==> config.mk <==
export PLATFORM = asap7
export DESIGN_NAME = mem_arbiter
export DESIGN_NICKNAME = d
export VERILOG_FILES = /design/src/rtl/mem_arbiter.sv
export SDC_FILE = /design/constraint.sdc
export NUM_CORES = 1
export LEC_CHECK = 0
export BUFFER_PORTS_ARGS = -buffer_cell BUFx2_ASAP7_75t_R
export CAP_MARGIN = 20
export CORE_UTILIZATION = 55
export CORNER = TC
export DETAILED_ROUTE_END_ITERATION = 10
export HOLD_SLACK_MARGIN = 10.0
export PLACE_DENSITY = 0.88
export REMOVE_ABC_BUFFERS = 1
export SETUP_SLACK_MARGIN = 10.0
export SLEW_MARGIN = 30
export SYNTH_ARGS = -nofsm -noshare
export SYNTH_HDL_FRONTEND = slang
export SYNTH_SLANG_ARGS = --single-unit
==> constraint.sdc <==
# times in ps, capacitances in fF
create_clock -name clock -period 520 [get_ports clock]
set_input_delay 78 -clock clock [delete_from_list [all_inputs] [get_ports clock]]
set_output_delay 78 -clock clock [all_outputs]
set_load 10 [all_outputs]
==> src/rtl/mem_arbiter.sv <==
// Arbiter sharing one single-ported unified I/D RAM between fetch and memory stages.
// Optional stall-cycle counters are enabled by defining ARB_STATS_EN.
module mem_arbiter #(
  parameter int unsigned ACK_TIMEOUT = 16,
  parameter int unsigned ADDR_W      = 32
) (
  input  logic              clock,
  input  logic              rst,
  input  logic              if_req,
  input  logic [ADDR_W-1:0] if_addr,
  input  logic              if_flush,
  output logic              if_ready,
  output logic [31:0]       if_rdata,
  input  logic              mem_req,
  input  logic              mem_we,
  input  logic              mem_word,
  input  logic [ADDR_W-1:0] mem_addr,
  input  logic [31:0]       mem_wdata,
  output logic              mem_ready,
  output logic [31:0]       mem_rdata,
  output logic              ram_en,
  output logic              ram_we,
  output logic              ram_word,
  output logic [ADDR_W-1:0] ram_addr,
  output logic [31:0]       ram_wdata,
  input  logic [31:0]       ram_rdata,
  input  logic              ram_ack,
  output logic              stall_fetch,
  output logic              stall_mem,
  output logic              err
`ifdef ARB_STATS_EN
  ,
  output logic [31:0]       stall_cnt_if,
  output logic [31:0]       stall_cnt_mem
`endif
);

  localparam int unsigned DATA_W = 32;
  localparam int unsigned CNT_W  = 8;
  localparam int unsigned STAT_W = 32;

  typedef enum logic [1:0] {
    IDLE = 2'd0,
    DATA = 2'd1,
    INST = 2'd2
  } state_t;

  state_t              state_q, state_d;
  logic [CNT_W-1:0]    cnt_q, cnt_d;
  logic                squash_q, squash_d;
  logic                ram_en_q, ram_en_d;
  logic                ram_we_q, ram_we_d;
  logic                ram_word_q, ram_word_d;
  logic [ADDR_W-1:0]   ram_addr_q, ram_addr_d;
  logic [DATA_W-1:0]   ram_wdata_q, ram_wdata_d;
  logic                if_ready_q, if_ready_d;
  logic [DATA_W-1:0]   if_rdata_q, if_rdata_d;
  logic                mem_ready_q, mem_ready_d;
  logic [DATA_W-1:0]   mem_rdata_q, mem_rdata_d;
  logic                err_q, err_d;

  logic                mem_go;
  logic                if_go;
  logic                expired;

  // A requester still shows its just-completed request in its ready cycle; don't reissue it.
  assign mem_go  = mem_req & ~mem_ready_q;
  assign if_go   = if_req & ~if_ready_q;
  assign expired = (cnt_q == CNT_W'(ACK_TIMEOUT - 1));

  // Next-state and registered-output logic
  always_comb begin
    state_d     = state_q;
    cnt_d       = cnt_q;
    squash_d    = squash_q;
    ram_en_d    = ram_en_q;
    ram_we_d    = ram_we_q;
    ram_word_d  = ram_word_q;
    ram_addr_d  = ram_addr_q;
    ram_wdata_d = ram_wdata_q;
    if_ready_d  = 1'b0;
    if_rdata_d  = if_rdata_q;
    mem_ready_d = 1'b0;
    mem_rdata_d = mem_rdata_q;
    err_d       = err_q;

    case (state_q)
      IDLE: begin
        squash_d = 1'b0;
        if (mem_go) begin
          state_d     = DATA;
          cnt_d       = '0;
          ram_en_d    = 1'b1;
          ram_we_d    = mem_we;
          ram_word_d  = mem_word;
          ram_addr_d  = mem_addr;
          ram_wdata_d = mem_wdata;
        end else if (if_go) begin
          state_d    = INST;
          cnt_d      = '0;
          ram_en_d   = 1'b1;
          ram_we_d   = 1'b0;
          ram_word_d = 1'b1;
          ram_addr_d = if_addr;
          squash_d   = if_flush;
        end
      end

      DATA: begin
        if (ram_ack) begin
          state_d     = IDLE;
          ram_en_d    = 1'b0;
          mem_ready_d = 1'b1;
          if (!ram_we_q) begin
            mem_rdata_d = ram_rdata;
          end
        end else if (expired) begin
          state_d  = IDLE;
          ram_en_d = 1'b0;
          err_d    = 1'b1;
        end else begin
          cnt_d = cnt_q + CNT_W'(1);
        end
      end

      INST: begin
        // A flush in the ack cycle itself still squashes the delivery.
        if (ram_ack) begin
          state_d  = IDLE;
          ram_en_d = 1'b0;
          squash_d = 1'b0;
          if (!(squash_q | if_flush)) begin
            if_ready_d = 1'b1;
            if_rdata_d = ram_rdata;
          end
        end else if (expired) begin
          state_d  = IDLE;
          ram_en_d = 1'b0;
          squash_d = 1'b0;
          err_d    = 1'b1;
        end else begin
          cnt_d    = cnt_q + CNT_W'(1);
          squash_d = squash_q | if_flush;
        end
      end

      default: begin
        state_d  = IDLE;
        ram_en_d = 1'b0;
        squash_d = 1'b0;
      end
    endcase
  end

  // State and output registers
  always_ff @(posedge clock) begin
    if (!rst) begin
      state_q     <= IDLE;
      cnt_q       <= '0;
      squash_q    <= 1'b0;
      ram_en_q    <= 1'b0;
      ram_we_q    <= 1'b0;
      ram_word_q  <= 1'b0;
      ram_addr_q  <= '0;
      ram_wdata_q <= '0;
      if_ready_q  <= 1'b0;
      if_rdata_q  <= '0;
      mem_ready_q <= 1'b0;
      mem_rdata_q <= '0;
      err_q       <= 1'b0;
    end else begin
      state_q     <= state_d;
      cnt_q       <= cnt_d;
      squash_q    <= squash_d;
      ram_en_q    <= ram_en_d;
      ram_we_q    <= ram_we_d;
      ram_word_q  <= ram_word_d;
      ram_addr_q  <= ram_addr_d;
      ram_wdata_q <= ram_wdata_d;
      if_ready_q  <= if_ready_d;
      if_rdata_q  <= if_rdata_d;
      mem_ready_q <= mem_ready_d;
      mem_rdata_q <= mem_rdata_d;
      err_q       <= err_d;
    end
  end

  assign ram_en      = ram_en_q;
  assign ram_we      = ram_we_q;
  assign ram_word    = ram_word_q;
  assign ram_addr    = ram_addr_q;
  assign ram_wdata   = ram_wdata_q;
  assign if_ready    = if_ready_q;
  assign if_rdata    = if_rdata_q;
  assign mem_ready   = mem_ready_q;
  assign mem_rdata   = mem_rdata_q;
  assign err         = err_q;

  // Stalls are combinational so the pipeline releases in the ready cycle itself.
  assign stall_mem   = mem_req & ~mem_ready_q;
  assign stall_fetch = (if_req & ~if_ready_q) | stall_mem;

`ifdef ARB_STATS_EN
  logic [STAT_W-1:0] stall_cnt_if_q, stall_cnt_if_d;
  logic [STAT_W-1:0] stall_cnt_mem_q, stall_cnt_mem_d;

  // Saturating stall-cycle counters
  always_comb begin
    stall_cnt_if_d  = stall_cnt_if_q;
    stall_cnt_mem_d = stall_cnt_mem_q;
    if (stall_fetch && !stall_mem && (stall_cnt_if_q != '1)) begin
      stall_cnt_if_d = stall_cnt_if_q + STAT_W'(1);
    end
    if (stall_mem && (stall_cnt_mem_q != '1)) begin
      stall_cnt_mem_d = stall_cnt_mem_q + STAT_W'(1);
    end
  end

  always_ff @(posedge clock) begin
    if (!rst) begin
      stall_cnt_if_q  <= '0;
      stall_cnt_mem_q <= '0;
    end else begin
      stall_cnt_if_q  <= stall_cnt_if_d;
      stall_cnt_mem_q <= stall_cnt_mem_d;
    end
  end

  assign stall_cnt_if  = stall_cnt_if_q;
  assign stall_cnt_mem = stall_cnt_mem_q;
`endif

endmodule

# After elaboration in Yosys (flattened, before gate mapping)

Cells that the tools add are included.

Bitwise operators: 9
Multiply operators: 0
Reductions and logical operators: 13
Equal/unequal tests: 7
Order comparisons: 0
Shift operators: 0
Multiplexer cells: 27
Add/sub/neg operators: 1
Divide/modulo/power cells: 0

Operators by type and width:

| kind                                                             | number |
|---|---|
| 32-bit 2-to-1 mux                                                | 2 |
| 8-bit 2-to-1 mux                                                 | 4 |
| 8-bit case mux with 2 select lines                               | 1 |
| 1-bit 2-to-1 mux                                                 | 13 |
| 3-bit AND reduction                                              | 4 |
| 8-bit by 1-bit adder with 8-bit output (second input constant)   | 1 |
| 8-bit by 4-bit == test with 1-bit output (second input constant) | 1 |
| 2-bit 2-to-1 mux                                                 | 4 |
| 2-bit AND reduction                                              | 4 |
| 1-bit inverter                                                   | 5 |
| 2-bit != test (second input constant)                            | 2 |
| 2-bit case mux with 2 select lines                               | 1 |
| 4-bit AND reduction                                              | 1 |
| 2-bit nonzero test                                               | 2 |
| 3-bit by 1-bit != test with 1-bit output (second input constant) | 1 |
| 3-bit != test (second input constant)                            | 1 |
| 1-bit case mux with 3 select lines                               | 1 |
| 1-bit AND                                                        | 2 |
| 2-bit by 1-bit == test with 1-bit output (second input constant) | 1 |
| 2-bit == test (second input constant)                            | 1 |
| 2-bit logical NOT                                                | 1 |
| 1-bit OR                                                         | 2 |
| 1-bit case mux with 2 select lines                               | 1 |
| 2-bit OR reduction                                               | 1 |

Memory bits (writable): 0
Output and inout port bits: 136
Register bits after elaboration: 145
Bits in latches: 0
Input port bits: 136
Memory bits (read-only): 0
Memories kept: 0

# Longest topological paths before layout

Gate-level depths: netlist of run 1.

Depth after elaboration: 5
Depth in mapped cells: 9
Depth with buffers taken out: 6

# Worst setup path before layout of run 1

Ideal clock, no wire load.

Kind: input to register
From: input mem_req
To: register cnt_q[0]
Library setup time: 15.6 ps
Buffers on the path: 2
Data arrival time: 287.7 ps
Path slack: 216.7 ps
Stages on the path: 8
Required time: 504.4 ps
Path through: NAND2x2 > INVx2 > AO21x1 > BUFx3 > NAND3x2 > BUFx3 > AND4x1 > OR2x2

Cells in the longest elaborated chain, start to end: 3
Elaborated cells on any way between the ends: 5
Classes of those cells: eq/ne (1); mux (2); bitwise (1); reduce/logical (1)

Ends and longest elaborated chain:

| element                                                                                           | line | source |
|---|---|---|
| start, declared                                                                                   | 14   | `input logic mem_req,` |
| 1-bit AND (*)                                                                                     | -    |  |
| net stall_mem                                                                                     | 29   | `output logic stall_mem,` |
| 3-bit != test (no source line) / 8-bit 2-to-1 mux (equally long branches)                         | -    |  |
| 4-bit AND reduction (no source line) / 8-bit case mux with 2 select lines (equally long branches) | -    |  |
| end signal, assigned                                                                              | 173  | `cnt_q <= cnt_d;` |
| end, declared                                                                                     | 49   | `logic [CNT_W-1:0] cnt_q, cnt_d;` |

The timed path passes the listed nets; every way through them passes the cells marked *.
A chain may end at the register's enable or synchronous reset.

# Worst setup path after layout of run 1

From: register mem_ready_q, in the netlist mem_ready
To: output stall_fetch

Cells in the longest elaborated chain, start to end: 3

Ends and longest elaborated chain:

| element                | line | source |
|---|---|---|
| start, declared        | 58   | `logic mem_ready_q, mem_ready_d;` |
| start signal, assigned | 182  | `mem_ready_q <= mem_ready_d;` |
| 1-bit inverter         | 200  | `assign stall_mem = mem_req & ~mem_ready_q;` |
| 1-bit AND              | 200  |  |
| 1-bit OR               | 201  | `assign stall_fetch = (if_req & ~if_ready_q) \| stall_mem;` |
| end, declared          | 28   | `output logic stall_fetch,` |

Every way passes these cells.

==> results of run 1 <==
[layer usage]
layer / wire length [microns] / vias up
M3: 844 / 585
M1: - / 2955
M6: 0 / 0
M5: 116 / 0
M7: 0 / -
M2: 750 / 3670
M4: 326 / 133
[worst max-delay path: stages, from the launching register on]
cell and delay, ps:
DFFHQNx1 49, BUFx3 46, NAND2x2 35, INVx2 12, AO21x1 34, BUFx2 43
[sequential cells by signal, summed over array words and instances (netlist names)]
| name | count |
|---|---|
| if_rdata | 32 |
| mem_rdata | 32 |
| ram_addr | 32 |
| ram_wdata | 32 |
| cnt_q | 8 |
| state_q | 2 |
| err | 1 |
| if_ready | 1 |
| mem_ready | 1 |
| ram_en | 1 |
| ram_we | 1 |
| ram_word | 1 |
| squash_q | 1 |
[metrics by stage]
| stage | cells | hold WS (ps) | setup WS, ps | util [%] |
|---|---|---|---|---|
| final | 1093 | 28.5 | 137 | 72.3 |
| after global routing | 1093 | 22.4 | 122 | 72.3 |
| after CTS | 1092 | 11.3 | 134 | 72.2 |
| after detailed placement | 1061 | 58.2 | 131 | 68.5 |
| after global placement | 1058 | 58.6 | 135 | 68.0 |
| after floorplan | 682 | 55.3 | -57.8 | - |
[placed cells by master, fill, tap and decap left out, types with 2 or more instances in the layout]
master,Yosys,layout
BUFx4f,0,2
OR4x1,2,2
NAND2x1,66,66
BUFx3,9,11
NOR2x1,4,4
AND4x1,13,13
AND2x2,5,5
OA21x2,5,5
OA211x2,130,130
BUFx2,52,273
AND3x1,37,37
AO32x1,4,4
DFFHQNx1,145,145
BUFx12f,0,2
OR3x1,35,35
AND5x1,3,3
OR2x2,35,35
BUFx10,0,20
INVx1,149,149
OR3x2,2,2
INVx3,0,2
AO21x1,36,36
BUFx24,0,3
[report_power, final]
group          internal (mW)  switching (mW)  total (mW)
combinational         0.0996           0.176       0.276
clock                  0.237           0.127       0.364
sequential             0.375          0.0129       0.388
total                  0.711           0.316        1.03
[cell type report]
cell class	count	share of cell area, %
clock buffer	28	4.97
clock inverter	3	0.209
inverter	150	5.56
multi-input combinational	387	32.9
sequential	145	35.7
tap	94	2.32
timing repair buffer	286	18.3
[worst min-delay path by stage]
stage                              startpoint                         end  slack [ps]  depth (start not counted)
after CTS                             ram_ack        mem_ready$_SDFF_PN0_          11                          2
after detailed placement  ram_en$_SDFFE_PN0P_         ram_en$_SDFFE_PN0P_          58                          1
after global routing            ram_rdata[29]  mem_rdata[29]$_SDFFE_PN0P_          22                          2
after global placement    ram_en$_SDFFE_PN0P_         ram_en$_SDFFE_PN0P_          59                          1
after floorplan           ram_en$_SDFFE_PN0P_         ram_en$_SDFFE_PN0P_          55                          1
final                           ram_rdata[30]   if_rdata[30]$_SDFFE_PN0P_          28                          2
[cell families (layout without fill, tap and decap cells)]
family          count (synthesis)  in the layout
xor+xnor                        2              2
simple gates                  208            208
buf+inv                       211            467
flops                         145            145
compound gates                177            177
[repair_timing]
action / 4_1_cts / 5_1_grt
gates resized for setup: 0 / 0
hold buffers: 0 / 1
hold endpoints to repair: 0 / 1
==> results.md, run 1 <==
* Top-count cell post-synth: INVx1
* Die Wd at about 15 microns
* Status: finished clean
* Worst Reg-to-Reg Cells at 5
* Slew of the pin with the lowest slew margin at roughly 210 ps
* CTS tree: built
* Layer with the highest usage: M2
* Cell row count at 47
* CP startpoint kind: flip-flop
* Gpl congestion at between 0.5 and 0.6
* Initial Util at 56.4%
* # Max-Cap Violations at 0
* Syn avg cell area at roughly 0.12 sq um
* Yosys warns at 1
* Area growth syn-to-layout at 28.2%
* CP required at 442 ps
* Async set-reset flop share out of synthesis at 0%
* Die ar. at 224 sq um
* Total power at 1.03 mW
* Setup Fix Bufs, Post-CTS at 0
* Clock Latency Late Sink at between 80 and 90 ps
* Top_reg_cell synth: DFFHQNx1
* R2R Path End: if_rdata[16]$_SDFFE_PN0P_
* Max Clock Skew at 4.45 ps
* Worst Path Arrival at 305 ps
* Multi-input gate area at around 39 sq um
* Slew margin rel. at about a third
* PD cells at 8680 nW/um^2
* Post-route ant nets at 0
* Max FO, Critical Path at 34
* Tmin final at ~380 ps
* Clk sinks at between 100 and 150
* CP endpoint: stall_fetch
* Final WL at slightly above 2000 microns
* I/O pin cnt at 272
* Global routing usage on M2 at 24.0%
* Synth area leaders: DFFHQNx1 46%, OA211x2 16%, INVx1 7.1%, NAND2x1 6.3%, BUFx2 4.1%
* Hold Vio Cnt, Final at 0
* Final worst-path cycle share at 73.6%
* Clock buffer depth at 2
* Compound-Gate Fraction of Synth Area at 21.3%
* Vias per cell at between 6 and 7
* Seq cells post-synth at ~150
* Reg-to-Reg Start: state_q[0]$_SDFFE_PN0P_
* # fillers at 840
* Vias in the first global route at ~6,700
* Mapped cell area at ~92 sq um
* Leak Pwr at between 100 and 150 nW
* Core area at 164 sq um
* Synth top cells by count: 149 x INVx1, 145 x DFFHQNx1, 130 x OA211x2
* M3 track demand over resource at between 10% and 20%
* IO buf count at 271
* Type of destination of the critical path: output pin
* Register area at 42.3 sq um
* First-pass GRT wire length at around 3200 microns
* Num CTS Buffers at 17
* M4 usage at just under 8%
* Reg-to-reg slack, setup at around 160 ps
* Cell taking the most area after synthesis: DFFHQNx1
* Cells after Synth at 743
* DRC violations left at 0
* Root buffer cell: BUFx4
* Pin count of the biggest net entering global routing at 65
* Xor/xnor share of the synthesized area at 0.347%
* CP Launch Point: mem_ready$_SDFF_PN0_
* Inserted Diodes at 0
* Share of layout cells above drive strength 1 at 50.3%
* Initial DRC count at 295
* RSZ-0062 raised after global routing: no
* Wirelength per Cell at 1.86 microns
* Sequential share of the synthesized area at 45.8%
* Clock-pin slew on the worst setup and hold paths at 15 ps
* DR vias at 7,343
* FMAX at approximately 2.6 GHz
* Design Area, Final at 118 sq um
* Total global-route track usage at a little over a tenth
* Gr ovfl total at 0
* Adder-cell share of the synthesized area at 0%
* # nets final at 1,123
* Simple-Gate Fraction of Synth Area at slightly above 20%
* Slew Viols, Final at 0
* # setup viols final at 0
* Type of the worst setup path: flip-flop to output pin
* Cell variety after synth at 29
* H-tree depth at 4
* HPWL after DPL at approximately 1500 microns
* DRT Pass-1 Iters at 4
* Dpl cell area at 112 sq um
* TNS Setup at 0 ps
* Peak supply drop at about 3.2 mV
* Hold crit path type: input pin to flip-flop
* Main combinational cell family by area after synthesis: compound AO/OA/AOI/OAI gates
* Die height at 15.0 microns
* Post-synth top area share at 45.8%
Note: power is estimated with default switching activity, not from simulation.
==> inputs of run 2 (changes only) <==
Settings changed: CORE_UTILIZATION 55 to 51, PLACE_DENSITY 0.88 to 0.82.
Clock period 520 ps to 390 ps, I/O delays scaled along.
==> run 2 against run 1 <==
Effect of this change:
- setup slack worse by 77 ps
- clock skew is 1.6 ps higher
- routed wire length up 3.3%
- first-iteration DRC count shrank 20%
- cell area increased by 1.5%
- combinational power increased by 35%
- non-clock buffer count up 30
- via count increased by 2.2%
- hold slack got worse by 13 ps
- critical endpoint is now if_rdata[7]$_SDFFE_PN0P_
- largest power group unchanged
==> results.md, run 2 (synthesis gave the netlist of run 1 again) <==
* # nets final at 1,153 (+2.7%)
* Most common cell after layout, fill and taps aside: BUFx2
* Hold Vio Cnt, Final at 0 (unchanged)
* Total global-route track usage at 10.5% (-0.41 points)
* Max stage delay on crit path at 88 ps (+39 ps)
* Reg-to-reg slack, setup at 61 ps (-98 ps)
* Die Wd at 15.5 microns (+3.3%)
* Area growth syn-to-layout at 30.0%
* # Max-Cap Violations at 0 (unchanged)
* Dpl ws at 78.5 ps (-52.0 ps)
* H-tree depth at 4 (unchanged)
* CP required at 457 ps (+15 ps)
* Max FO, Critical Path at 65 (+91%)
* Num CTS Buffers at 17 (unchanged)
* Final worst-path cycle share at 84.4%
* Worst hold slack at 15.0 ps (-13.5 ps)
* RSZ-0062 raised after global routing: no
* Clock Latency Late Sink at 83 ps (+2 ps)
* # setup viols final at 0 (unchanged)
* CP cell instances: INVx1 -> OR5x1 -> BUFx6f -> NAND2x1 -> OA211x2
* Slew margin rel. at 38.0% (+4.2 points)
* M2 Wirelength at 784 microns (+4.5%)
* Cell row count at 49 (+4.3%)
* CP bufs+invs at 2 (-1)
* IO buf count at 271 (unchanged)
* Hold crit path type: input pin to flip-flop
* Status: finished clean
* FMAX at 3.04 GHz
* Worst Path Arrival at 397 ps (+92 ps)
* CTS tree: built
* Type of the worst setup path: flip-flop to flip-flop
* HPWL after DPL at 1480 microns (-1.8%)
* Slew of the pin with the lowest slew margin at 198 ps (-13.5 ps)
* Leak Pwr at 113 nW (+0.85%)
* CP delay by family, top: flip-flops
* Max Clock Skew at 6.04 ps (+1.59 ps)
* Gr ovfl total at 0 (unchanged)
* I/O pin cnt at 272 (unchanged)
* Post-layout util at 67.8% (-4.5 points)
* Root buffer cell: BUFx4
* Initial Util at 52.1% (-4.3 points)
* Clock-pin slew on the worst setup and hold paths at 15 ps (about the same)
* CP startpoint kind: flip-flop
* Worst path slowest cell: DFFHQNx1
* Most frequent cells in the layout: 306 x BUFx2, 149 x INVx1, 145 x DFFHQNx1
* Routed wire length on M4 at 313 microns (-4.0%)
* Vias in the first global route at 7,077 (+5.1%)
* Setup Fix Bufs, Post-CTS at 0 (unchanged)
* Peak supply drop at 4.15 mV (+31%)
* Clk sinks at 145 (unchanged)
* M3 WL at 885 microns (+4.9%)
* Core area at 177 sq um (+8.2%)
* Clock buffer depth at 2 (unchanged)
* Die height at 15.5 microns (+3.3%)
* DRC violations left at 0 (unchanged)
* Post-route ant nets at 0 (unchanged)
* Slew Viols, Final at 0 (unchanged)
* Tmin final at 329 ps
* Final setup margin at 60.8 ps (-76.6 ps)
* Initial DRC count at 235 (-20%)
* DR vias at 7,506 (+2.2%)
* Final WL at 2100 microns (+3.3%)
* DRT Pass-1 Iters at 4 (unchanged)
* Wirelength per Cell at 1.87 microns (+0.17%)
* Total power at 1.37 mW (+33%)
* PD cells at 11,400 nW/um^2 (+31%)
* First-pass GRT wire length at 3330 microns (+3.4%)
* Gpl congestion at 0.567 (+0.27%)
* Die ar. at 239 sq um (+6.8%)
* TNS Setup at 0 ps (unchanged)
* Type of destination of the critical path: flip-flop
* Vias per cell at 6.66 (-0.86%)
* Inserted Diodes at 0 (unchanged)
* Share of layout cells above drive strength 1 at 51.7% (+1.5 points)
* Pin count of the biggest net entering global routing at 76 (+17%)
run 2: changes by cell type in the layout (fill, tap and decap cells not counted):
cell     delta
INVx5       +1
BUFx2      +33
BUFx16f     -1
BUFx12f     -2
BUFx3       -3
BUFx4f      -2
INVx3       +1
INVx6       +2
BUFx6f      +1
run 2: area by class of cell:
class,instances,area [sq um]
fill,901,57.1
sequential,145,42.3
multi-input combinational,387,38.9
timing repair buffer,316,23.4
inverter,150,6.58
clock buffer,24,5.37
tap,98,2.86
clock inverter,7,0.656
run 2: report_power, final:
part | leakage, nW | internal (mW) | switching, mW
Combinational | 71.1 | 0.135 | 0.236
Sequential | 32.4 | 0.499 | 0.0174
Clock | 8.96 | 0.300 | 0.181
run 2: worst paths after layout:
kind / from / cells after the start / to
hold reg to reg: ram_en$_SDFFE_PN0P_ / 1 / ram_en$_SDFFE_PN0P_
setup / recovery: state_q[0]$_SDFFE_PN0P_ / 5 / if_rdata[7]$_SDFFE_PN0P_
setup reg to reg: state_q[0]$_SDFFE_PN0P_ / 5 / if_rdata[7]$_SDFFE_PN0P_
hold / removal: mem_we / 3 / ram_we$_SDFFE_PN0P_
run 2: repair_timing:
| item | 4_1_cts | 5_1_grt |
|---|---|---|
| hold buffers | 34 | 1 |
| gates resized for setup | 0 | 0 |
| hold endpoints to repair | 65 | 1 |
run 2: stage by stage:
stage,cell area [sq um],std cells
2_1_floorplan,87.8,682
3_3_place_gp,111,1061
3_5_place_dp,111,1061
4_1_cts,120,1126
5_1_grt,120,1127
6_report,120,1127
run 2: per-layer routing:
| layer | vias up | share of wire [%] | track usage, % |
|---|---|---|---|
| M7 | - | 0 | 0 |
| M6 | 0 | 0 | 0 |
| M5 | 0 | 5.8 | 4.24 |
| M4 | 139 | 15 | 7.06 |
| M3 | 578 | 42 | 18.0 |
| M2 | 3774 | 37 | 23.0 |
| M1 | 3015 | - | - |
run 2: worst min-delay path, cell delays in order:
cell	delay (ps)
BUFx2	15
AO22x1	20
AND2x2	18
==> inputs of run 3 (changes only) <==
Settings changed: ABC_AREA set to 1, CORE_UTILIZATION 51 to 52, PLACE_DENSITY 0.82 to 0.83.
Clock period 390 ps to 317 ps, I/O delays scaled along.
==> run 3 against run 2 <==
Effect of this change:
- setup slack worse by 33 ps
- sequential cell count did not move
- cell area is 13% higher
- largest cell class is now multi-input gates
==> results.md, run 3 <==
* Tmin final at 289 ps
* Seq cells post-synth at 145 (unchanged)
* CP required at 269 ps (-188 ps)
* CTS tree: built
* PD cells at 12,700 nW/um^2 (+11%)
* Initial DRC count at 195 (-17%)
* Most common cell after layout, fill and taps aside: BUFx2
* Total global-route track usage at 11.6% (+1.1 points)
* Hold Vio Cnt, Final at 0 (unchanged)
* Cell variety after synth at 19 (-34%)
* HPWL after DPL at 1610 microns (+9.0%)
* Total power at 1.72 mW (+26%)
* Area growth syn-to-layout at 37.4%
* # nets final at 1,308 (+13%)
* Mapped cell area at 98.5 sq um (+6.7%)
* Num CTS Buffers at 17 (unchanged)
* Cells after Synth at 790 (+6.3%)
* Cell row count at 50 (+2.0%)
* Die Wd at 15.8 microns (+2.0%)
* DRT Pass-1 Iters at 5 (+1)
* Synth area leaders: DFFHQNx1 43%, AOI211x1 11%, INVx1 8.2%, NAND2x1 7.8%, OA21x2 7.4%
* IO buf count at 271 (unchanged)
* Die ar. at 248 sq um (+4.0%)
* Most frequent cells in the layout: 394 x BUFx2, 183 x INVx1, 145 x DFFHQNx1
* DR vias at 8,058 (+7.4%)
* First-pass GRT wire length at 3760 microns (+13%)
* Yosys warns at 1 (unchanged)
* Clk sinks at 145 (unchanged)
* Clock buffer depth at 2 (unchanged)
* Worst Path Arrival at 241 ps (-155 ps)
* H-tree depth at 4 (unchanged)
* Slew Viols, Final at 0 (unchanged)
* Clock Latency Late Sink at 83 ps (about the same)
* Post-route ant nets at 0 (unchanged)
* Routed wire length on M4 at 381 microns (+22%)
* Hold crit path type: input pin to flip-flop
* Worst hold slack at 11.7 ps (-3.29 ps)
* Gr ovfl total at 0 (unchanged)
* Peak supply drop at 4.47 mV (+7.8%)
* Async set-reset flop share out of synthesis at 0% (unchanged)
* Syn avg cell area at 0.125 sq um (+0.33%)
* Top-count cell post-synth: INVx1
* # fillers at 831 (-7.8%)
* Type of the worst setup path: flip-flop to output pin
* Vias in the first global route at 7,814 (+10%)
* Initial Util at 53.2% (+1.1 points)
* Pin count of the biggest net entering global routing at 65 (-14%)
* Slew margin rel. at 50.9% (+13 points)
* Root buffer cell: BUFx4
* Final setup margin at 28.2 ps (-32.6 ps)
* I/O pin cnt at 272 (unchanged)
* DRC violations left at 0 (unchanged)
* Worst Reg-to-Reg Cells at 6 (+1)
* Final WL at 2380 microns (+13%)
* M3 WL at 1060 microns (+20%)
* Max FO, Critical Path at 6 (-91%)
* Post-synth top area share at 42.9% (-2.9 points)
* Final worst-path cycle share at 91.1%
* Synth top cells by count: 184 x INVx1, 145 x DFFHQNx1, 88 x NAND2x1
* Top_reg_cell synth: DFFHQNx1
* # setup viols final at 0 (unchanged)
* M2 Wirelength at 835 microns (+6.5%)
* CP startpoint kind: flip-flop
* TNS Setup at 0 ps (unchanged)
* Setup Fix Bufs, Post-CTS at 0 (unchanged)
* # Max-Cap Violations at 0 (unchanged)
* Max Clock Skew at 5.12 ps (-0.921 ps)
* Wirelength per Cell at 1.86 microns (-0.59%)
* WHS Path Cells at 4 (+1)
* Sequential share of the synthesized area at 42.9% (-2.9 points)
* Dpl ws at 42.8 ps (-35.8 ps)
* Inserted Diodes at 0 (unchanged)
* Type of destination of the critical path: output pin
* Gpl congestion at 0.575 (+1.4%)
* Core area at 185 sq um (+4.5%)
* Share of layout cells above drive strength 1 at 44.1% (-7.6 points)
* Slew of the pin with the lowest slew margin at 157 ps (-41.2 ps)
* Status: finished clean
* RSZ-0062 raised after global routing: no
* Leak Pwr at 116 nW (+2.8%)
* Vias per cell at 6.28 (-5.8%)
* FMAX at 3.46 GHz
* Die height at 15.8 microns (+2.0%)
* Clock-pin slew on the worst setup and hold paths at 16 ps (about the same)
* Cell taking the most area after synthesis: DFFHQNx1
run 3: cell types whose count changed after synthesis, sizes merged, moves of 22 or more:
| cell | before | now |
|---|---|---|
| NOR2 | 4 | 49 |
| OA21 | 5 | 71 |
| INV | 150 | 186 |
| OA211 | 130 | 0 |
| OR3 | 37 | 3 |
| AOI21 | 0 | 49 |
| OR2 | 35 | 0 |
| NAND2 | 67 | 89 |
| AOI211 | 0 | 63 |
run 3: kinds of logic after synthesis:
logic type / Yosys count / synth area share, %
AOI/OAI and AO/OA: 228 / 28.6
buffers and inverters: 232 / 11.8
DFF: 145 / 42.9
and+or+nand+nor: 185 / 16.6
run 3: layout make-up:
| type | count | area, sq um | share of cell area [%] |
|---|---|---|---|
| Clock buffer | 23 | 5.35 | 3.95 |
| Multi-Input combinational cell | 413 | 44.6 | 32.9 |
| Sequential cell | 145 | 42.3 | 31.2 |
| Clock inverter | 8 | 1.69 | 1.25 |
| Inverter | 186 | 8.19 | 6.06 |
| Tap cell | 100 | 2.92 | 2.15 |
| Timing Repair Buffer | 409 | 30.3 | 22.4 |
run 3: repair_timing:
action,in CTS,in global routing
gates resized for setup,0,0
hold endpoints to repair,109,13
hold buffers,103,20
run 3: layer usage:
| metal | track usage [%] | part of all wire [%] | vias up |
|---|---|---|---|
| M4 | 6.87 | 16 | 116 |
| M5 | 3.44 | 4.3 | 0 |
| M3 | 21.6 | 45 | 627 |
| M1 | - | - | 3244 |
| M2 | 25.4 | 35 | 4071 |
| M7 | 0 | 0 | - |
| M6 | 0 | 0 | 0 |
run 3: worst paths after layout:
| kind | slack [ps] | startpoint | end |
|---|---|---|---|
| setup reg to reg | 29 | state_q[1]$_SDFFE_PN0P_ | mem_rdata[23]$_SDFFE_PN0P_ |
| hold / removal | 12 | ram_rdata[17] | mem_rdata[17]$_SDFFE_PN0P_ |
| setup / recovery | 28 | mem_ready$_SDFF_PN0_ | stall_mem |
| hold reg to reg | 53 | if_rdata[4]$_SDFFE_PN0P_ | if_rdata[4]$_SDFFE_PN0P_ |
run 3: critical path, cell delays in order (launching register included):
cell      delay (ps)
DFFHQNx1          61
NAND2x2           30
INVx1             23
BUFx2             41
run 3: through the flow:
step	utilization (%)	instances	area, sq um
after detailed placement	64.4	1130	119
final	73.1	1284	135
after global placement	64.4	1130	119
after CTS	72.3	1264	134
after floorplan	-	744	95.0
after global routing	73.1	1284	135
run 3: where the power goes:
group / internal [mW] / switching (mW) / total (mW)
sequential: 0.611 / 0.0229 / 0.634
combinational: 0.159 / 0.318 / 0.477
clock: 0.374 / 0.236 / 0.610
